## config.mk

```make
export PLATFORM = asap7
export DESIGN_NAME = fir_xifu_sb_ctrl
export DESIGN_NICKNAME = d
export VERILOG_FILES = /design/src/rtl/fir_xifu_sb_ctrl.sv
export SDC_FILE = /design/constraint.sdc
export NUM_CORES = 1
export LEC_CHECK = 0
export BUFFER_PORTS_ARGS = -buffer_cell BUFx2_ASAP7_75t_R
export CAP_MARGIN = 20
export CELL_PAD_IN_SITES_DETAIL_PLACEMENT = 0
export CELL_PAD_IN_SITES_GLOBAL_PLACEMENT = 2
export CORE_ASPECT_RATIO = 0.7
export CORE_MARGIN = 1
export CORE_UTILIZATION = 30
export CORNER = BC
export CTS_BUF_LIST = BUFx4_ASAP7_75t_R BUFx8_ASAP7_75t_R
export CTS_CLUSTER_DIAMETER = 30
export CTS_CLUSTER_SIZE = 28
export DETAILED_ROUTE_END_ITERATION = 6
export PLACE_DENSITY = 0.79
export SYNTH_ARGS = -nofsm -noshare
export SYNTH_HDL_FRONTEND = slang
export SYNTH_SLANG_ARGS = --single-unit
```

## constraint.sdc

```tcl
# times in ps, capacitances in fF
create_clock -name clk_i -period 325 [get_ports clk_i]
set_input_delay 32.5 -clock clk_i [delete_from_list [all_inputs] [get_ports clk_i]]
set_output_delay 32.5 -clock clk_i [all_outputs]
set_load 1 [all_outputs]
```

## src/rtl/fir_xifu_sb_ctrl.sv

```systemverilog
// rtl/fir_xifu_sb_ctrl.sv - in-order scoreboard tracking issue, commit/kill and retirement of XIFU instructions
module fir_xifu_sb_ctrl #(
  parameter int NB_SLOTS = 4,
  parameter int ID_W     = 4
) (
  input  logic                          clk_i,
  input  logic                          rst_i,
  input  logic                          clear_i,
  input  logic                          issue_valid_i,
  input  logic [ID_W-1:0]               issue_id_i,
  output logic                          ready_o,
  input  logic                          commit_valid_i,
  input  logic [ID_W-1:0]               commit_id_i,
  input  logic                          commit_kill_i,
  output logic                          head_valid_o,
  output logic [ID_W-1:0]               head_id_o,
  output logic                          head_committed_o,
  output logic                          head_killed_o,
  input  logic                          retire_valid_i,
  input  logic [ID_W-1:0]               retire_id_i,
  output logic                          retire_ready_o,
  output logic [$clog2(NB_SLOTS+1)-1:0] count_o,
  output logic                          empty_o,
  output logic                          full_o,
  output logic                          err_o
);

  localparam int PTR_W = $clog2(NB_SLOTS);
  localparam int CNT_W = $clog2(NB_SLOTS+1);

  localparam logic [1:0] S_FREE      = 2'd0;
  localparam logic [1:0] S_ISSUED    = 2'd1;
  localparam logic [1:0] S_COMMITTED = 2'd2;
  localparam logic [1:0] S_KILLED    = 2'd3;

  logic [1:0]       slot_state_q [NB_SLOTS];
  logic [ID_W-1:0]  slot_id_q    [NB_SLOTS];
  logic [PTR_W-1:0] head_q;
  logic [PTR_W-1:0] tail_q;
  logic [CNT_W-1:0] count_q;
  logic             err_q;

  logic [1:0]       head_state;
  logic             issue_acc;
  logic             bypass;
  logic             dup_hit;
  logic             commit_hit;
  logic [PTR_W-1:0] commit_idx;
  logic [PTR_W-1:0] scan_idx;
  logic             commit_upd;
  logic             retire_hs;
  logic             retire_acc;
  logic             err_set;

  // Outputs decoded purely from registered state; head id reads 0 when the head slot is free
  always_comb begin
    head_state       = slot_state_q[head_q];
    head_valid_o     = (head_state != S_FREE);
    head_id_o        = head_valid_o ? slot_id_q[head_q] : '0;
    head_committed_o = (head_state == S_COMMITTED);
    head_killed_o    = (head_state == S_KILLED);
    retire_ready_o   = head_committed_o | head_killed_o;
    count_o          = count_q;
    full_o           = (count_q == CNT_W'(NB_SLOTS));
    empty_o          = (count_q == '0);
    ready_o          = ~full_o;
    err_o            = err_q;
  end

  // Handshake decode, duplicate-id check and oldest-first commit search
  always_comb begin
    issue_acc  = issue_valid_i & ready_o;
    bypass     = commit_valid_i & issue_acc & (commit_id_i == issue_id_i);
    dup_hit    = 1'b0;
    commit_hit = 1'b0;
    commit_idx = '0;
    scan_idx   = '0;
    for (int i = 0; i < NB_SLOTS; i++) begin
      if (slot_state_q[i] != S_FREE && slot_id_q[i] == issue_id_i) begin
        dup_hit = 1'b1;
      end
    end
    for (int i = 0; i < NB_SLOTS; i++) begin
      scan_idx = head_q + PTR_W'(i);
      if (!commit_hit && slot_state_q[scan_idx] == S_ISSUED &&
          slot_id_q[scan_idx] == commit_id_i) begin
        commit_hit = 1'b1;
        commit_idx = scan_idx;
      end
    end
    commit_upd = commit_valid_i & ~bypass & commit_hit;
    retire_hs  = retire_valid_i & retire_ready_o;
    retire_acc = retire_hs & (retire_id_i == head_id_o);
    err_set    = (issue_valid_i & ~ready_o)
               | (issue_acc & dup_hit)
               | (commit_valid_i & ~bypass & ~commit_hit)
               | (retire_hs & (retire_id_i != head_id_o));
  end

  // Slot table, pointers, occupancy and sticky error; clear flushes everything but the error flag
  always_ff @(posedge clk_i or posedge rst_i) begin
    if (rst_i) begin
      for (int i = 0; i < NB_SLOTS; i++) begin
        slot_state_q[i] <= S_FREE;
        slot_id_q[i]    <= '0;
      end
      head_q  <= '0;
      tail_q  <= '0;
      count_q <= '0;
      err_q   <= 1'b0;
    end else if (clear_i) begin
      for (int i = 0; i < NB_SLOTS; i++) begin
        slot_state_q[i] <= S_FREE;
      end
      head_q  <= '0;
      tail_q  <= '0;
      count_q <= '0;
    end else begin
      if (commit_upd) begin
        slot_state_q[commit_idx] <= commit_kill_i ? S_KILLED : S_COMMITTED;
      end
      if (issue_acc) begin
        slot_id_q[tail_q]    <= issue_id_i;
        slot_state_q[tail_q] <= bypass ? (commit_kill_i ? S_KILLED : S_COMMITTED) : S_ISSUED;
        tail_q               <= tail_q + 1'b1;
      end
      if (retire_acc) begin
        slot_state_q[head_q] <= S_FREE;
        head_q               <= head_q + 1'b1;
      end
      count_q <= count_q + CNT_W'(issue_acc) - CNT_W'(retire_acc);
      if (err_set) begin
        err_q <= 1'b1;
      end
    end
  end

endmodule

```

## asap7_excerpts/config.mk

```make
# Excerpt of asap7/config.mk
# The design's config.mk overrides what is set with ?=.
export DONT_USE_CELLS          = *x1p*_ASAP7* *xp*_ASAP7*
export DONT_USE_CELLS          += SDF* ICG*
export IO_PLACER_H             ?= M4
export IO_PLACER_V             ?= M5
export PLACE_DENSITY ?= 0.60
export MIN_ROUTING_LAYER       ?= M2
export MIN_CLK_ROUTING_LAYER   ?= M4
export MAX_ROUTING_LAYER       ?= M7
```

## asap7_excerpts/tech.lef

```lef
# Excerpt of asap7/lef/asap7_tech_1x_201209.lef
LAYER M1
  TYPE ROUTING ;
  DIRECTION VERTICAL ;
  PITCH 0.036 ;
  WIDTH 0.018 ;
END M1
LAYER M2
  TYPE ROUTING ;
  DIRECTION HORIZONTAL ;
  WIDTH 0.018 ;
  PITCH 0.045 0.036 ;
END M2
LAYER M3
  TYPE ROUTING ;
  DIRECTION VERTICAL ;
  PITCH 0.036 ;
  WIDTH 0.018 ;
END M3
LAYER M4
  TYPE ROUTING ;
  DIRECTION HORIZONTAL ;
  PITCH 0.048 ;
  WIDTH 0.024 ;
END M4
LAYER M5
  TYPE ROUTING ;
  DIRECTION VERTICAL ;
  PITCH 0.048 ;
  WIDTH 0.024 ;
END M5
LAYER M6
  TYPE ROUTING ;
  DIRECTION HORIZONTAL ;
  PITCH 0.064 ;
  WIDTH 0.032 ;
END M6
LAYER M7
  TYPE ROUTING ;
  DIRECTION VERTICAL ;
  PITCH 0.064 ;
  WIDTH 0.032 ;
  TYPE ROUTING ;
  DIRECTION VERTICAL ;
END M7
# Excerpt of asap7/lef/asap7sc7p5t_28_R_1x_220121a.lef
SITE asap7sc7p5t
  CLASS CORE ;
  SIZE 0.054 BY 0.270 ;
END asap7sc7p5t
```

## asap7_excerpts/setRC.tcl

```tcl
# Excerpt of asap7/setRC.tcl
# Resistance in kohm and capacitance in fF, per um of wire. Final timing uses extracted values instead.
set_layer_rc -layer M2 -resistance 4.62311E-02 -capacitance 1.84542E-01
set_layer_rc -layer M3 -resistance 3.63251E-02 -capacitance 1.53955E-01
set_layer_rc -layer M4 -resistance 2.03083E-02 -capacitance 1.89434E-01
set_layer_rc -layer M5 -resistance 1.93005E-02 -capacitance 1.71593E-01
set_layer_rc -layer M6 -resistance 1.18619E-02 -capacitance 1.76146E-01
set_layer_rc -layer M7 -resistance 1.25311E-02 -capacitance 1.47030E-01
set_wire_rc -signal -resistance 3.23151E-02 -capacitance 1.73323E-01
set_wire_rc -clock -resistance 5.13971E-02 -capacitance 1.44549E-01
```

## asap7_excerpts/cells.lib

```liberty
/* Parts of the Liberty data used for synthesis and timing (excerpt, values as in the source).
   Cells: for some kinds of gate, the type with the most total area after synthesis of run 1. Some
   cells of the worst setup path after layout of run 1 are included. Some of that path's arcs have
   their delay table, with only the index points near the path's slews and loads. Where several
   tables fit an arc's edges, the slowest sets its delay; tables that set no delay on this path are
   left out. Units and nominal conditions, the same in each file, are given once. Other cells,
   attributes and tables are omitted. */
/* asap7/lib/NLDM/asap7sc7p5t_AO_RVT_FF_nldm_211120.lib.gz */
library (asap7sc7p5t_AO_RVT_FF_nldm_211120) {
  delay_model : table_lookup;
  capacitive_load_unit (1,ff);
  leakage_power_unit : "1pW";
  time_unit : "1ps";
  voltage_unit : "1V";
  input_threshold_pct_fall : 50;
  input_threshold_pct_rise : 50;
  nom_temperature : 0;
  nom_voltage : 0.77;
  output_threshold_pct_fall : 50;
  output_threshold_pct_rise : 50;
  slew_lower_threshold_pct_fall : 10;
  slew_lower_threshold_pct_rise : 10;
  slew_upper_threshold_pct_fall : 90;
  slew_upper_threshold_pct_rise : 90;
  operating_conditions (PVT_0P77V_0C) {
    process : 1;
    temperature : 0;
    voltage : 0.77;
  }
  lu_table_template (delay_template_7x7_x1) {
    variable_1 : input_net_transition;
    variable_2 : total_output_net_capacitance;
  }
  cell (AO211x2_ASAP7_75t_R) {
    area : 0.23328;
    pin (Y) {
      direction : output;
      function : "(A1 * A2) + (B) + (C)";
      timing () {
        related_pin : "C";
        timing_sense : positive_unate;
        timing_type : combinational;
        when : "(A1 * !A2 * !B)";
        cell_fall (delay_template_7x7_x1) {
          index_1 ("10, 20");
          index_2 ("1.44, 2.88");
          values ( \
            "17.4305, 19.9253", \
            "20.1324, 22.6113" \
          );
        }
      }
    }
    pin (A1) {
      direction : input;
      capacitance : 0.99904;
      rise_capacitance : 0.983469;
      fall_capacitance : 0.99904;
    }
    pin (A2) {
      direction : input;
      capacitance : 0.946684;
      rise_capacitance : 0.937693;
      fall_capacitance : 0.946684;
    }
    pin (B) {
      direction : input;
      capacitance : 0.903784;
      rise_capacitance : 0.888468;
      fall_capacitance : 0.903784;
    }
    pin (C) {
      direction : input;
      capacitance : 0.944065;
      rise_capacitance : 0.944065;
      fall_capacitance : 0.942056;
    }
  }
}
/* asap7/lib/NLDM/asap7sc7p5t_INVBUF_RVT_FF_nldm_220122.lib.gz */
library (asap7sc7p5t_INVBUF_RVT_FF_nldm_211120) {
  lu_table_template (delay_template_7x7_x1) {
    variable_1 : input_net_transition;
    variable_2 : total_output_net_capacitance;
  }
  cell (BUFx6f_ASAP7_75t_R) {
    area : 0.1458;
    pin (Y) {
      direction : output;
      function : "A";
      timing () {
        related_pin : "A";
        timing_sense : positive_unate;
        timing_type : combinational;
        cell_rise (delay_template_7x7_x1) {
          index_1 ("10, 20");
          index_2 ("11.52, 23.04, 46.08");
          values ( \
            "17.3573, 22.7503, 33.1754", \
            "19.9247, 25.3504, 35.7968" \
          );
        }
      }
    }
    pin (A) {
      direction : input;
      capacitance : 1.33316;
      rise_capacitance : 1.33316;
      fall_capacitance : 1.32962;
    }
  }
}
/* asap7/lib/NLDM/asap7sc7p5t_OA_RVT_FF_nldm_211120.lib.gz */
library (asap7sc7p5t_OA_RVT_FF_nldm_211120) {
  cell (OA211x2_ASAP7_75t_R) {
    area : 0.11664;
    leakage_power () {
      value : 109.87;
    }
    pin (Y) {
      direction : output;
      function : "(A1 * B * C) + (A2 * B * C)";
    }
    pin (A1) {
      direction : input;
      capacitance : 0.541166;
      rise_capacitance : 0.536639;
      fall_capacitance : 0.541166;
    }
    pin (A2) {
      direction : input;
      capacitance : 0.570419;
      rise_capacitance : 0.570067;
      fall_capacitance : 0.570419;
    }
    pin (B) {
      direction : input;
      capacitance : 0.437017;
      rise_capacitance : 0.437017;
      fall_capacitance : 0.430291;
    }
    pin (C) {
      direction : input;
      capacitance : 0.447261;
      rise_capacitance : 0.447261;
      fall_capacitance : 0.439142;
    }
  }
}
/* asap7/lib/NLDM/asap7sc7p5t_SIMPLE_RVT_FF_nldm_211120.lib.gz */
library (asap7sc7p5t_SIMPLE_RVT_FF_nldm_250407) {
  lu_table_template (delay_template_7x7) {
    variable_1 : input_net_transition;
    variable_2 : total_output_net_capacitance;
  }
  cell (NAND2x1_ASAP7_75t_R) {
    area : 0.08748;
    cell_leakage_power : 73.0228;
    leakage_power () {
      value : 73.0228;
    }
    pin (Y) {
      direction : output;
      function : "(!A) + (!B)";
    }
    pin (A) {
      direction : input;
      capacitance : 1.07898;
      rise_capacitance : 1.07898;
      fall_capacitance : 1.04531;
    }
    pin (B) {
      direction : input;
      capacitance : 1.08055;
      rise_capacitance : 1.07894;
      fall_capacitance : 1.08055;
    }
  }
  cell (OR2x2_ASAP7_75t_R) {
    area : 0.08748;
    pin (Y) {
      direction : output;
      function : "(A) + (B)";
      timing () {
        related_pin : "B";
        timing_sense : positive_unate;
        timing_type : combinational;
        cell_fall (delay_template_7x7) {
          index_1 ("5, 10");
          index_2 ("1.44, 2.88");
          values ( \
            "16.225, 18.6723", \
            "17.7157, 20.1673" \
          );
        }
      }
    }
    pin (A) {
      direction : input;
      capacitance : 0.574119;
      rise_capacitance : 0.561511;
      fall_capacitance : 0.574119;
    }
    pin (B) {
      direction : input;
      capacitance : 0.572042;
      rise_capacitance : 0.572042;
      fall_capacitance : 0.571471;
    }
  }
  cell (XNOR2x2_ASAP7_75t_R) {
    area : 0.16038;
    cell_leakage_power : 154.365;
    leakage_power () {
      value : 154.365;
    }
    pin (Y) {
      direction : output;
      function : "(A * B) + (!A * !B)";
      timing () {
        related_pin : "B";
        timing_sense : non_unate;
        timing_type : combinational;
        cell_rise (delay_template_7x7) {
          index_1 ("5, 10");
          index_2 ("1.44, 2.88");
          values ( \
            "20.2804, 22.5535", \
            "21.748, 24.0141" \
          );
        }
      }
    }
    pin (A) {
      direction : input;
      capacitance : 1.08224;
      rise_capacitance : 1.07583;
      fall_capacitance : 1.08224;
    }
    pin (B) {
      direction : input;
      capacitance : 1.01434;
      rise_capacitance : 1.01434;
      fall_capacitance : 0.918217;
    }
  }
}
/* asap7/lib/NLDM/asap7sc7p5t_SEQ_RVT_FF_nldm_220123.lib */
library (asap7sc7p5t_SEQ_RVT_FF_nldm_220123) {
  lu_table_template (delay_template_7x7) {
    variable_1 : input_net_transition;
    variable_2 : total_output_net_capacitance;
  }
  cell (DFFASRHQNx1_ASAP7_75t_R) {
    area : 0.37908;
    leakage_power () {
      value : 190.671;
    }
    pin (QN) {
      direction : output;
      function : "IQN";
      timing () {
        related_pin : "CLK";
        timing_sense : non_unate;
        timing_type : rising_edge;
        cell_rise (delay_template_7x7) {
          index_1 ("10, 20, 40");
          index_2 ("0.72, 1.44");
          values ( \
            "38.459, 42.001", \
            "41.1668, 44.7092", \
            "45.1073, 48.6359" \
          );
        }
      }
    }
    pin (CLK) {
      direction : input;
      capacitance : 0.503152;
      rise_capacitance : 0.503152;
      fall_capacitance : 0.502958;
    }
    pin (D) {
      direction : input;
      capacitance : 0.623429;
      rise_capacitance : 0.623429;
      fall_capacitance : 0.620511;
    }
    pin (RESETN) {
      direction : input;
      capacitance : 0.802909;
      rise_capacitance : 0.802909;
      fall_capacitance : 0.800303;
    }
    pin (SETN) {
      direction : input;
      capacitance : 1.16446;
      rise_capacitance : 1.16211;
      fall_capacitance : 1.16446;
    }
    ff (IQN,IQNN) {
      clear : "!SETN";
      clocked_on : "CLK";
      next_state : "!D";
      preset : "!RESETN";
    }
  }
}
```

* After elaboration in Yosys (flattened, before gate mapping)
Index checks and enable logic that the tools add are counted.
** Storage, ports and cells
- Bits in read-only memories :: 0
- Register bits after elaboration :: 32
- RAM bits :: 0
- Output and inout bits :: 15
- Memories kept :: 0
- Bits in latches :: 0
** Cells by class
- Bitwise operators :: 27
- Magnitude comparators :: 9
- Multipliers :: 0
- Muxes and demuxes :: 61
- Equality and inequality tests :: 18
- Reduce and logical (&&, ||, !) cells :: 27
- Shift operators :: 0
- Add/subtract/negate cells :: 6
- Divide/modulo/power cells :: 0
** Operators with widths (number)
- 8-bit 2-to-1 mux :: 6
- 4-bit equality test :: 10
- 2-bit 2-to-1 mux :: 20
- 4-bit 2-to-1 mux :: 10
- 4-bit binary-select mux with 2-bit select :: 4
- 3-bit >= comparator, second input constant :: 6
- 2-bit NOT with 3-bit output :: 6
- 2-bit binary-select mux with 2-bit select :: 4
- 16-bit bitwise mux :: 1
- 8-bit bitwise mux :: 2
- 1-bit logical AND :: 14
- 2-bit nonzero test :: 7
- 2-bit demux with 2-bit select :: 3
- 1-bit AND :: 11
- 3-bit by 1-bit < comparator with 1-bit output, second input constant :: 3
- 1-bit 2-to-1 mux :: 9
- 8-bit AND :: 1
- 4-bit demux with 2-bit select :: 1
- 2-bit by 1-bit equality test with 1-bit output, second input constant :: 4
- 8-bit NOT :: 1
- 2-bit by 1-bit adder with 2-bit output, second input constant :: 2
- 2-bit adder, second input constant :: 2
- 2-bit equality test, second input constant :: 2
- 4-bit inequality test :: 1
- other kinds (9) :: 18

* Longest topological paths before layout
Gate-level depths: netlist of run 1.
- Depth in word-level cells :: 33
- Gate-level depth with buffers :: 14
- Gate-level depth less buffers :: 12

* Least setup slack after synthesis of run 1
No wires, ideal clock.
- Path kind :: register -> register
- Start :: reg head_q[0]
- End :: reg count_q[2] (netlist: count_o[2])
- Buffers on the path :: 2
- Stages on the path, launching flop included :: 15
- Arrival time :: 332.1 ps
- Setup slack :: -21.8 ps
- Data required time :: 310.4 ps
- Cell sequence :: DFFASRHQNx1 > BUFx12f > NAND2x1 > OA211x2 > OR4x1 > BUFx3 > AND3x1 > OR4x1 > AO211x2 > XNOR2x2 > OR2x2 > FAx1 > XNOR2x2 > XNOR2x2 > AND2x2
** On the way
- Cells in the longest elaborated chain, start to end :: 10
- Elaborated cells between the ends (all ways) :: 17
** RTL lines
- start, declared :: RTL line 38 : logic [PTR_W-1:0] head_q;
- start signal, assigned :: RTL line 129 : head_q <= head_q + 1'b1;
- 2-bit NOT with 3-bit output (implied by the code) :: RTL line 57 : head_state = slot_state_q[head_q];
- 2-bit binary-select mux with 2-bit select :: RTL line 57
- 2-bit 2-to-1 mux (implied by the code) (2 in a row) :: RTL line 57
- 2-bit nonzero test :: RTL line 58 : head_valid_o = (head_state != S_FREE);
- net head_valid_o :: RTL line 15 : output logic head_valid_o,
- 4-bit 2-to-1 mux :: RTL line 59 : head_id_o = head_valid_o ? slot_id_q[head_q] : '0;
- 4-bit equality test :: RTL line 93 : retire_acc = retire_hs & (retire_id_i == head_id_o);
- 1-bit AND :: RTL line 93
- 3-bit by 1-bit subtractor with 3-bit output :: RTL line 131 : count_q <= count_q + CNT_W'(issue_acc) - CNT_W'(retire_acc);
- 3-bit 2-to-1 mux :: RTL line 111 : end else if (clear_i) begin
- end signal, assigned :: RTL line 131
- end, declared :: RTL line 40 : logic [CNT_W-1:0] count_q;
The timed path passes the listed nets, and every way through them passes these cells. The select of a mux whose other input is x is not followed.
A chain may end at the register's enable or synchronous reset.

* Worst setup path in the final report of run 1
- Start :: reg head_q[0]
- End :: reg count_q[2] (netlist: count_o[2])
** On the way
- Cells in the longest elaborated chain, start to end :: 10
- Elaborated cells between the ends (all ways) :: 17
** RTL lines (RTL line)
- 2-bit NOT with 3-bit output (implied by the code) (*) :: 57, 59
- 2-bit binary-select mux with 2-bit select :: 57
- 2-bit 2-to-1 mux (implied by the code) (2 in a row) :: 57
- 2-bit nonzero test (tied with other cells) :: 58
- 4-bit 2-to-1 mux or 1-bit OR (tied branches) :: 59, 62
- 4-bit equality test or 1-bit AND (tied branches) :: 93, 92
- 1-bit AND (*) :: 93
- 3-bit by 1-bit subtractor with 3-bit output (*) :: 131
- 3-bit 2-to-1 mux (*) :: 111
Mark *: on every way between the ends. The rest lies on a longest branch, timed or not. The select of a mux whose other input is x is not followed.

* The excerpt's cells in the synthesized netlist of run 1
** Cells by type
- DFFASRHQNx1 :: number 32, area of all instances 12.131 um^2
- XNOR2x2 :: number 36, area of all instances 5.774 um^2
- OA211x2 :: number 34, area of all instances 3.966 um^2
- NAND2x1 :: number 38, area of all instances 3.324 um^2
- OR2x2 :: number 9, area of all instances 0.787 um^2
- AO211x2 :: number 2, area of all instances 0.467 um^2
- BUFx6f :: number 2, area of all instances 0.292 um^2
- other types (37) :: number 267, area of all instances 25.165 um^2
- total :: number 420, area of all instances 51.905 um^2

* Worst setup path after layout of run 1, arc by arc
With extracted wires. A load is pins plus wire; the timer also models wire resistance, so a delay can differ from the table's value at that load.
** Start of the path
- Path kind :: register -> register
- Launch clock arrival :: 40.9 ps
** Arcs
- DFFASRHQNx1 :: arc CLK->QN, edge in and out rise->rise, input wire delay 0.0 ps, input transition 15.5 ps, load capacitance 1.38 fF, arc delay 43.1 ps, arrival at the output 84.1 ps
- BUFx6f :: arc A->Y, edge in and out rise->rise, input wire delay 0.1 ps, input transition 17.8 ps, load capacitance 16.80 fF, arc delay 19.2 ps, arrival at the output 103.4 ps
- BUFx3 :: arc A->Y, edge in and out rise->rise, input wire delay 6.4 ps, input transition 29.6 ps, load capacitance 1.12 fF, arc delay 17.1 ps, arrival at the output 127.0 ps
- NAND2x1 :: arc A->Y, edge in and out rise->fall, input wire delay 0.1 ps, input transition 6.4 ps, load capacitance 1.08 fF, arc delay 6.7 ps, arrival at the output 133.7 ps
- OA211x2 :: arc B->Y, edge in and out fall->fall, input wire delay 0.1 ps, input transition 12.0 ps, load capacitance 0.73 fF, arc delay 26.4 ps, arrival at the output 160.1 ps
- AO21x1 :: arc B->Y, edge in and out fall->fall, input wire delay 0.1 ps, input transition 9.3 ps, load capacitance 4.37 fF, arc delay 25.0 ps, arrival at the output 185.2 ps
- AND3x1 :: arc C->Y, edge in and out fall->fall, input wire delay 1.0 ps, input transition 26.2 ps, load capacitance 0.73 fF, arc delay 17.2 ps, arrival at the output 203.5 ps
- OR4x1 :: arc D->Y, edge in and out fall->fall, input wire delay 0.1 ps, input transition 6.6 ps, load capacitance 1.74 fF, arc delay 29.5 ps, arrival at the output 233.1 ps
- AO211x2 :: arc C->Y, edge in and out fall->fall, input wire delay 0.1 ps, input transition 15.4 ps, load capacitance 2.27 fF, arc delay 20.1 ps, arrival at the output 253.3 ps
- XNOR2x2 :: arc B->Y, edge in and out fall->fall, input wire delay 0.5 ps, input transition 10.4 ps, load capacitance 1.38 fF, arc delay 19.6 ps, arrival at the output 273.4 ps
- OR2x2 :: arc B->Y, edge in and out fall->fall, input wire delay 0.1 ps, input transition 8.7 ps, load capacitance 1.74 fF, arc delay 17.8 ps, arrival at the output 291.3 ps
- FAx1 :: arc CI->CON, edge in and out fall->rise, input wire delay 0.1 ps, input transition 9.0 ps, load capacitance 1.23 fF, arc delay 17.4 ps, arrival at the output 308.7 ps
- XNOR2x2 :: arc B->Y, edge in and out rise->fall, input wire delay 0.1 ps, input transition 31.5 ps, load capacitance 0.96 fF, arc delay 28.3 ps, arrival at the output 337.2 ps
- XNOR2x2 :: arc B->Y, edge in and out fall->rise, input wire delay 0.1 ps, input transition 7.6 ps, load capacitance 0.59 fF, arc delay 19.7 ps, arrival at the output 356.9 ps
- AND2x2 :: arc B->Y, edge in and out rise->rise, input wire delay 0.0 ps, input transition 6.8 ps, load capacitance 0.69 fF, arc delay 13.8 ps, arrival at the output 370.7 ps
** At the end point
- Arrival time :: 370.8 ps
- Data required time :: 354.7 ps
- Setup slack :: -16.0 ps

==> flow_summary.ini, run 1 <==
[cells_and_area]
fillers = 874
syn_to_final_growth_pct = 19.0
nets = 539
stdcell_count = 600
n_antenna_cell = 0
drive_above_1_share_pct = 48.5

[timing]
worst_pin_slew_ps = 211
worst_slack_ps = -16.0
finClkSkew_ps = 2.90
setup_viol = 4
slew_headroom_pct = 34.0
slew_viol_final = 0
post-route-min-period_ps = 341
rsz0062_at_grt = true
fin_crit_sh_pct = 105
hold_viol = 0
timing.fmax_mhz = 2930

[floorplan]
die_area_um2 = 230
rows = 40
die_h_um = 13.0
io_pins = 34
die_x_um = 17.7
core_um2 = 169
initial_core_util_pct = 30.7

[synthesis]
yosys.area.top_type = DFFASRHQNx1
postSynthAreaPerCell_um2 = 0.124
synth.distinct_cells = 44
synth-seq-cells = 32
synth_area_um2 = 51.9
yosysSeqAreaShare_pct = 23.4
netlist.area_leader.share_pct = 23.4
synthFlopType = DFFASRHQNx1
synth_warnings = 1
ys_top_cells_by_area = DFFASRHQNx1, XNOR2x2, OA211x2, NAND2x1, OA21x2
synth_cells = 420
async_flop_share_pct = 100

[critical_path]
crit_fanout = 17
slowest_delay_ps = 43
cp-end-kind = flip-flop
worstPathCellList = BUFx6f -> BUFx3 -> NAND2x1 -> OA211x2 -> AO21x1 -> AND3x1 -> OR4x1 -> AO211x2 -> XNOR2x2 -> OR2x2 -> FAx1 -> XNOR2x2 -> XNOR2x2 -> AND2x2
crit_arrival_ps = 371
crit_top_cell = XNOR2x2
crit_type = reg2reg
crit_required_ps = 355
start_kind = flip-flop
crit_slowest_cell = DFFASRHQNx1

[power_and_ir_drop]
powerDensity_nw_per_um2 = 18300
power_mw = 1.13
irDropWorstVdd_uv = 4130
p_leak_nw = 41.8

[placement]
gp_congestion = 0.616
dpl.hpwl_mm = 1.16
dp_slack_ps = -13.8
dp.cells = 590
port_buffers = 33

[clock_network]
cts_root_buffer = BUFx4
hold_buffers = 0
cts_tree = built
clock-sinks = 32
h-tree-depth = 2
cts_made_buffers = 5
clkTransAtPathRegs_ps = 16
cts_buffer_depth = 2
clock_latency_ps = 42

[global_routing]
grt_max_degree = 33
grt_use_total_pct = 7.40
grt_pass1_vias = 3845
grt_first_pass_wirelength_mm = 2.14
overflow = 0

[worst_hold_path]
min_path_type = in2reg

[job]
max_cap_viol_count = 0

[drt]
wire_per_inst_um = 2.37
drt_iter0_markers = 119
post-route-drc-count = 0
wl_mm = 1.42
vias = 4382
dr.pass1.iters = 4
via_per_inst = 7.30
drtAntennaViolNets = 0

[run_status]
status = finished with violations
violations = negative setup slack
synth_stat cells, types with 8 or more instances:
cell type,n
OA21x2,28
AOI21x1,8
XNOR2x2,36
AND2x2,23
NOR2x1,11
AND3x1,23
BUFx2,17
OR2x2,9
AO21x1,21
OA211x2,34
DFFASRHQNx1,32
OR3x1,25
NAND2x1,38
OR4x1,8
INVx1,40
cell type report:
cell class,instances,area (µm²),area share [%]
Clock buffer,7,0.860,1.39
Clock inverter,1,0.0729,0.118
Inverter,41,1.82,2.95
Multi-Input combinational cell,318,35.4,57.3
Sequential cell,32,12.1,19.6
Tap cell,80,2.33,3.78
Tie cell,32,1.40,2.27
Timing Repair Buffer,89,7.77,12.6
worst paths after layout:
kind | endpoint | from | cells after the start | slack [ps]
setup reg to reg | count_o[2] | head_q[0] | 14 | -16
min in group asynchronous | slot_id_q[7] | rst_i | 2 | 38
hold reg to reg | err_o | err_o | 2 | 46
setup / recovery | count_o[2] | head_q[0] | 14 | -16
hold / removal | tail_q[0] | issue_valid_i | 3 | 15
max in group asynchronous | head_q[0] | rst_i | 2 | 247
cell usage in the layout, fill, tap and decap left out, types with 3 or more instances in the layout:
master / synthesis / routed
OR2x2: 9 / 9
AO21x1: 21 / 20
XOR2x2: 7 / 7
OA21x2: 28 / 28
BUFx2: 17 / 33
OAI21x1: 7 / 7
AND3x1: 23 / 23
OA211x2: 34 / 34
NAND2x2: 1 / 3
OR4x1: 8 / 8
BUFx4: 0 / 5
AOI21x1: 8 / 8
DFFASRHQNx1: 32 / 32
INVx1: 40 / 39
OR5x1: 4 / 4
AOI22x1: 3 / 3
BUFx6f: 2 / 4
OR3x1: 25 / 25
NOR3x1: 3 / 3
NAND2x1: 38 / 36
AND4x1: 4 / 4
AND5x1: 4 / 4
BUFx3: 7 / 49
AND2x2: 23 / 23
XNOR2x2: 36 / 36
NOR2x1: 11 / 11
TIEHIx1: 1 / 32
power breakdown:
group / internal, mW / switching, mW / leakage [nW]
Combinational: 0.437 / 0.321 / 37.5
Sequential: 0.195 / 0.0548 / 3.57
Clock: 0.0659 / 0.0562 / 0.734
sequential cells by signal (all words and copies together), names as in the netlist:
signal / flops
head_q: 2
tail_q: 2
slot_state_q: 8
slot_id_q: 16
err_o: 1
count_o: 3
layer usage:
layer  vias up  global-route usage (%)  wire [µm]
M7           -                       0          0
M6           0                       0          3
M1        1628                       -          -
M5           2                   0.527         14
M4          27                    2.13        130
M3         265                    13.1        600
M2        2460                    20.2        670
logic make-up after synthesis:
group	synth area share (%)
buffers and inverters	8.62
AND/OR/NAND/NOR	28.4
flip-flops	23.4
AO/OA/AOI/OAI	25.5
adder cells (fa/ha/maj)	0.393
other	0.0843
XOR/XNOR	13.6
metrics by stage:
stage | setup TNS (ps) | hold slack (ps) | util [%] | instance area, µm²
after detailed placement | -26.1 | 45.9 | 35.6 | 60.3
after CTS | -13.8 | 14.4 | 36.5 | 61.7
after global placement | -15.5 | 45.9 | 35.6 | 60.3
after floorplan | -18.7 | 42.1 | - | 53.3
final | -22.7 | 14.5 | 36.5 | 61.8
after global routing | -77.9 | 14.1 | 36.5 | 61.8
critical path, delay by kind of cell (launching register included):
family | cells | cell delay, ps
adder cells (fa/ha/maj) | 1 | 17
AND/OR/NAND/NOR | 5 | 85
flip-flops | 1 | 43
AO/OA/AOI/OAI | 3 | 72
buffers and inverters | 2 | 36
XOR/XNOR | 3 | 68
what timing repair did:
action	CTS	global route
pin swaps	2	2
cloned	0	0
setup endpoints to repair	8	9
gates resized for setup	9	1
setup buffers	1	1
Note: power is estimated with default switching activity, not from simulation.
==> run 2, diff against run 1 <==
==> constraint.sdc (replaced) <==
# times in ps, capacitances in fF
create_clock -name clk_i -period 325 [get_ports clk_i]
set_input_delay 16.25 -clock clk_i [delete_from_list [all_inputs] [get_ports clk_i]]
set_output_delay 16.25 -clock clk_i [all_outputs]
set_load 1 [all_outputs]
==> run 2 against run 1 <==
The flow still finishes with violations (negative setup slack). Critical endpoint unchanged. Global-route usage did not move. Highest routed layer is now M5. Clock skew increased by 0.092 ps. Count of clock-buffer cells in the layout unchanged. Largest power group unchanged.
==> flow_summary.ini, run 2 (same netlist as run 1, synthesis figures left out) <==
[power_and_ir_drop]
powerDensity_nw_per_um2 = 18300
p_leak_nw = 41.9
p_sw_uw = 433
pwr-share-comb_pct = 67.1
irDropWorstVdd_uv = 4130
seq_power_share_pct = 22.1
p_int_uw = 699
clockPowerShare_pct = 10.8
swShare_pct = 38.3

[timing]
worst_pin_slew_ps = 210
hold_viol = 0
slew_headroom_pct = 34.3
fin_crit_sh_pct = 105
timing.fmax_mhz = 2940
setup_viol = 4
post-route-min-period_ps = 341
finClkSkew_ps = 2.99
slew_viol_final = 0
rsz0062_at_grt = true
holdWs_ps = 2.87
worst_slack_ps = -15.6

[cells_and_area]
syn_to_final_growth_pct = 19.3
top_register = slot_id_q
nets = 541
final_common_cell = BUFx3
drive_above_1_share_pct = 48.7
finish.utilization_pct = 36.6
layout_common_cells = BUFx3, INVx1, NAND2x1, XNOR2x2, BUFx2
largest_reg_flops = 16
n_antenna_cell = 0

[floorplan]
die_area_um2 = 230
io_pins = 34
initial_core_util_pct = 30.7
core_um2 = 169
die_h_um = 13.0
rows = 40
die_x_um = 17.7

[drt]
wl_mm = 1.42
wl_m2_um = 672
dr.pass1.iters = 4
post-route-drc-count = 0
wl_m4_um = 127
drtAntennaViolNets = 0
wl_m3_um = 607
drt_iter0_markers = 92
via_per_inst = 7.30
wire_per_inst_um = 2.36
vias = 4393

[run_status]
violations = negative setup slack
status = finished with violations

[critical_path]
crit_type = reg2reg
worstPathCellList = BUFx6f -> BUFx3 -> NAND2x1 -> OA211x2 -> AO21x1 -> AND3x1 -> OR4x1 -> AO211x2 -> XNOR2x2 -> OR2x2 -> FAx1 -> XNOR2x2 -> XNOR2x2 -> AND2x2
regToRegSetupSlack_ps = -16
crit_required_ps = 355
cp-end-kind = flip-flop
crit_arrival_ps = 371
start_kind = flip-flop
crit_slowest_cell = DFFASRHQNx1
crit_fanout = 17
crit_top_cell = XNOR2x2
slowest_delay_ps = 43

[clock_network]
cts_made_buffers = 5
cts_root_buffer = BUFx4
clock_latency_ps = 42
clkTransAtPathRegs_ps = 17
h-tree-depth = 2
cts_tree = built
cts_buffer_depth = 2
clock-sinks = 32

[worst_hold_path]
min_path_type = in2reg

[job]
max_cap_viol_count = 0

[global_routing]
grt_max_degree = 33
grt_use_total_pct = 7.40
overflow = 0
grt_pass1_vias = 3854
grt_first_pass_wirelength_mm = 2.14

[placement]
dp_slack_ps = -13.8
gp_congestion = 0.616
port_buffers = 33
dpl.hpwl_mm = 1.16
[run 2: path summary, 6_finish.rpt]
| path | startpoint | cells after the start | to |
|---|---|---|---|
| worst min-delay path | issue_id_i[2] | 2 | slot_id_q[14] |
| min in group asynchronous | rst_i | 2 | slot_id_q[7] |
| worst max register to register | head_q[0] | 14 | count_o[2] |
| worst max-delay path | head_q[0] | 14 | count_o[2] |
| max in group asynchronous | rst_i | 2 | head_q[0] |
| worst min register to register | err_o | 2 | err_o |
[run 2: what timing repair did]
item,CTS,global route
pin swaps,2,2
gates resized for setup,9,1
setup endpoints to repair,8,9
setup buffers,1,1
hold endpoints to repair,1,0
hold buffers,2,0
[run 2: cell type report]
class / count / area [µm²]
flip-flops and latches: 32 / 12.1
clock inverters: 1 / 0.0729
fillers: 874 / 107
inverters: 41 / 1.82
clock buffers: 7 / 0.860
well taps: 80 / 2.33
tie cells: 32 / 1.40
repair buffers: 91 / 7.92
multi-input cells: 318 / 35.4
[run 2: per-layer routing]
layer | vias up | global-route usage [%] | share of wire (%)
M2 | 2487 | 20.2 | 47
M7 | - | 0 | 0
M1 | 1632 | - | -
M5 | 0 | 0.527 | 0.92
M3 | 253 | 13.1 | 43
M6 | 0 | 0 | 0
M4 | 21 | 2.09 | 8.9
[run 2: power groups by stage]
stage               sequential (mW)  clock [mW]  combinational (mW)
finish                        0.250       0.123               0.759
global route                  0.253       0.128               0.791
CTS                           0.250       0.124               0.758
detailed placement            0.252           0               0.749
global placement              0.251           0               0.744
floorplan                     0.258           0               0.569
[run 2: through the flow]
step | cell area, µm² | setup TNS, ps | total power, mW | instances
after floorplan | 53.3 | -18.7 | 0.827 | 451
after global routing | 61.9 | -77.9 | 1.17 | 602
after detailed placement | 60.3 | -26.1 | 1.00 | 590
final | 61.9 | -23.1 | 1.13 | 602
after CTS | 61.8 | -13.8 | 1.13 | 601
after global placement | 60.3 | -15.5 | 0.995 | 590
[run 2: critical path, delay by kind of cell, from the launching register on]
kind / cells / cell delay [ps]
compound gates: 3 / 72
xor+xnor: 3 / 68
buf+inv: 2 / 36
flops: 1 / 43
simple gates: 5 / 85
fa+ha+maj: 1 / 17
==> run 3, diff against run 2 <==
--- a/config.mk
+++ b/config.mk
@@ -18,6 +18,7 @@
 export CTS_CLUSTER_SIZE = 28
 export DETAILED_ROUTE_END_ITERATION = 6
 export PLACE_DENSITY = 0.79
+export REMOVE_ABC_BUFFERS = 1
 export SYNTH_ARGS = -nofsm -noshare
 export SYNTH_HDL_FRONTEND = slang
 export SYNTH_SLANG_ARGS = --single-unit
==> run 3 against run 2 <==
The flow still finishes with violations (negative setup slack). Clock skew is 0.20 ps higher. First-iteration DRC count is 33% higher. Hold slack worse by 1.5 ps. Sequential share of layout area is 0.20 points lower. Via count is 1.3% lower. Critical path type unchanged.
==> flow_summary.ini, run 3 (same netlist as run 1, synthesis figures left out) <==
[run_status]
status = finished with violations
violations = negative setup slack

[drt]
wire_per_inst_um = 2.39
post-route-drc-count = 0
drtAntennaViolNets = 0
via_per_inst = 7.19
drt_iter0_markers = 122
wl_mm = 1.44
vias = 4336
dr.pass1.iters = 4

[global_routing]
grt_first_pass_wirelength_mm = 2.10
overflow = 0
grt_pass1_vias = 3774
grt_max_degree = 33
grt_use_total_pct = 7.38

[timing]
setup_viol = 9
slew_viol_final = 0
fin_crit_sh_pct = 107
worst_pin_slew_ps = 211
hold_viol = 0
holdWs_ps = 1.37
rsz0062_at_grt = true
timing.fmax_mhz = 2890
worst_slack_ps = -21.4
slew_headroom_pct = 34.1
post-route-min-period_ps = 346
finClkSkew_ps = 3.19

[cells_and_area]
final_common_cell = BUFx3
fillers = 864
n_antenna_cell = 0
postLayoutCellArea_um2 = 62.6
drive_above_1_share_pct = 49.3
largest_reg_flops = 16
syn_to_final_growth_pct = 20.5
top_register = slot_id_q
layout_common_cells = BUFx3, INVx1, NAND2x1
nets = 542

[clock_network]
cts_root_buffer = BUFx4
cts_tree = built
h-tree-depth = 2
cts_buffer_depth = 2
cts_made_buffers = 5
clock-sinks = 32
clkTransAtPathRegs_ps = 18
clock_latency_ps = 43

[critical_path]
regToRegSetupSlack_ps = -21
crit_top_cell = XNOR2x2
cp-startpoint = head_q[0]
cp-end-kind = flip-flop
crit_required_ps = 355
start_kind = flip-flop
crit_arrival_ps = 376
crit_slowest_cell = DFFASRHQNx1
crit_fanout = 8
reg2reg_from = head_q[0]
worstPathCellList = BUFx2 -> NAND2x1 -> OA211x2 -> OR4x2 -> BUFx3 -> AOI21x1 -> OR4x1 -> AO211x2 -> XNOR2x2 -> OR2x2 -> FAx1 -> XNOR2x2 -> XNOR2x2 -> AND2x2
slowest_delay_ps = 46
crit_type = reg2reg
worst-path-buf-inv = 2
critPathTopFamily = simple AND/OR/NAND/NOR gates

[power_and_ir_drop]
powerDensity_nw_per_um2 = 18100
irDropWorstVdd_uv = 5820
p_leak_nw = 42.9

[placement]
dpl_cell_area_um2 = 59.9
gp_congestion = 0.617
dpl.hpwl_mm = 1.14
dp_slack_ps = -24.6
port_buffers = 33

[job]
max_cap_viol_count = 0

[floorplan]
core_um2 = 169
initial_core_util_pct = 30.7
die_area_um2 = 230
die_x_um = 17.7
io_pins = 34
rows = 40
die_h_um = 13.0

[worst_hold_path]
min_path_type = in2reg
hold_start = issue_id_i[2]
## run 3: cell types whose count changed in the layout (fill, tap and decap cells not counted), sizes merged
cell / delta
INV: +2
BUF: -1
## run 3: power by group
| part | internal [mW] | leakage, nW | switching (mW) |
|---|---|---|---|
| clock network | 0.0414 | 0.527 | 0.0610 |
| logic | 0.452 | 38.8 | 0.333 |
| registers | 0.195 | 3.57 | 0.0481 |
## run 3: worst reg2reg max path, delay by kind of cell, from the launching register on
| family | cells | stage delay (ps) |
|---|---|---|
| flip-flops | 1 | 46 |
| AO/OA/AOI/OAI | 3 | 57 |
| adder cells (fa/ha/maj) | 1 | 16 |
| XOR/XNOR | 3 | 77 |
| AND/OR/NAND/NOR | 5 | 96 |
| buffers and inverters | 2 | 42 |
## run 3: through the flow
| step | TNS, ps | total power [mW] | instances | util, % |
|---|---|---|---|---|
| floorplan | -1579 | 0.810 | 423 | - |
| global placement | -83.0 | 1.01 | 586 | 35.4 |
| detailed placement | -96.1 | 1.01 | 586 | 35.4 |
| CTS | -59.0 | 1.12 | 598 | 36.2 |
| global route | -85.9 | 1.17 | 603 | 37.0 |
| finish | -40.4 | 1.13 | 603 | 37.0 |
## run 3: metal layers
layer  part of all wire [%]  routed length (µm)  up-vias  GRT usage [%]
M7                        0                   0        -              0
M6                        0                   0        0              0
M5                     0.97                  14        0          0.909
M4                       11                 154       17           2.38
M3                       41                 586      257           12.4
M2                       48                 684     2428           20.4
M1                        -                   -     1634              -
## run 3: area by class of cell
| class | instances | area (µm²) | share of cell area (%) |
|---|---|---|---|
| Tie cell | 32 | 1.40 | 2.24 |
| Multi-Input combinational cell | 318 | 35.7 | 57.1 |
| Tap cell | 80 | 2.33 | 3.73 |
| Sequential cell | 32 | 12.1 | 19.4 |
| Clock inverter | 3 | 0.219 | 0.350 |
| Inverter | 41 | 1.81 | 2.89 |
| Clock buffer | 5 | 0.510 | 0.816 |
| Timing Repair Buffer | 92 | 8.43 | 13.5 |
## run 3: path summary, 6_finish.rpt
path	to	depth (start not counted)
worst max register to register	count_o[2]	14
worst min-delay path	slot_id_q[14]	2
min in group asynchronous	count_o[1]	2
worst max-delay path	count_o[2]	14
worst min register to register	err_o	2
max in group asynchronous	slot_id_q[9]	2
## run 3: timing repair
action	CTS	global route
setup buffers	0	4
hold buffers	2	0
pin swaps	5	14
endpoints found under the setup margin	9	9
gates resized for setup	8	14
gates cloned	2	1
hold endpoints to repair	1	0
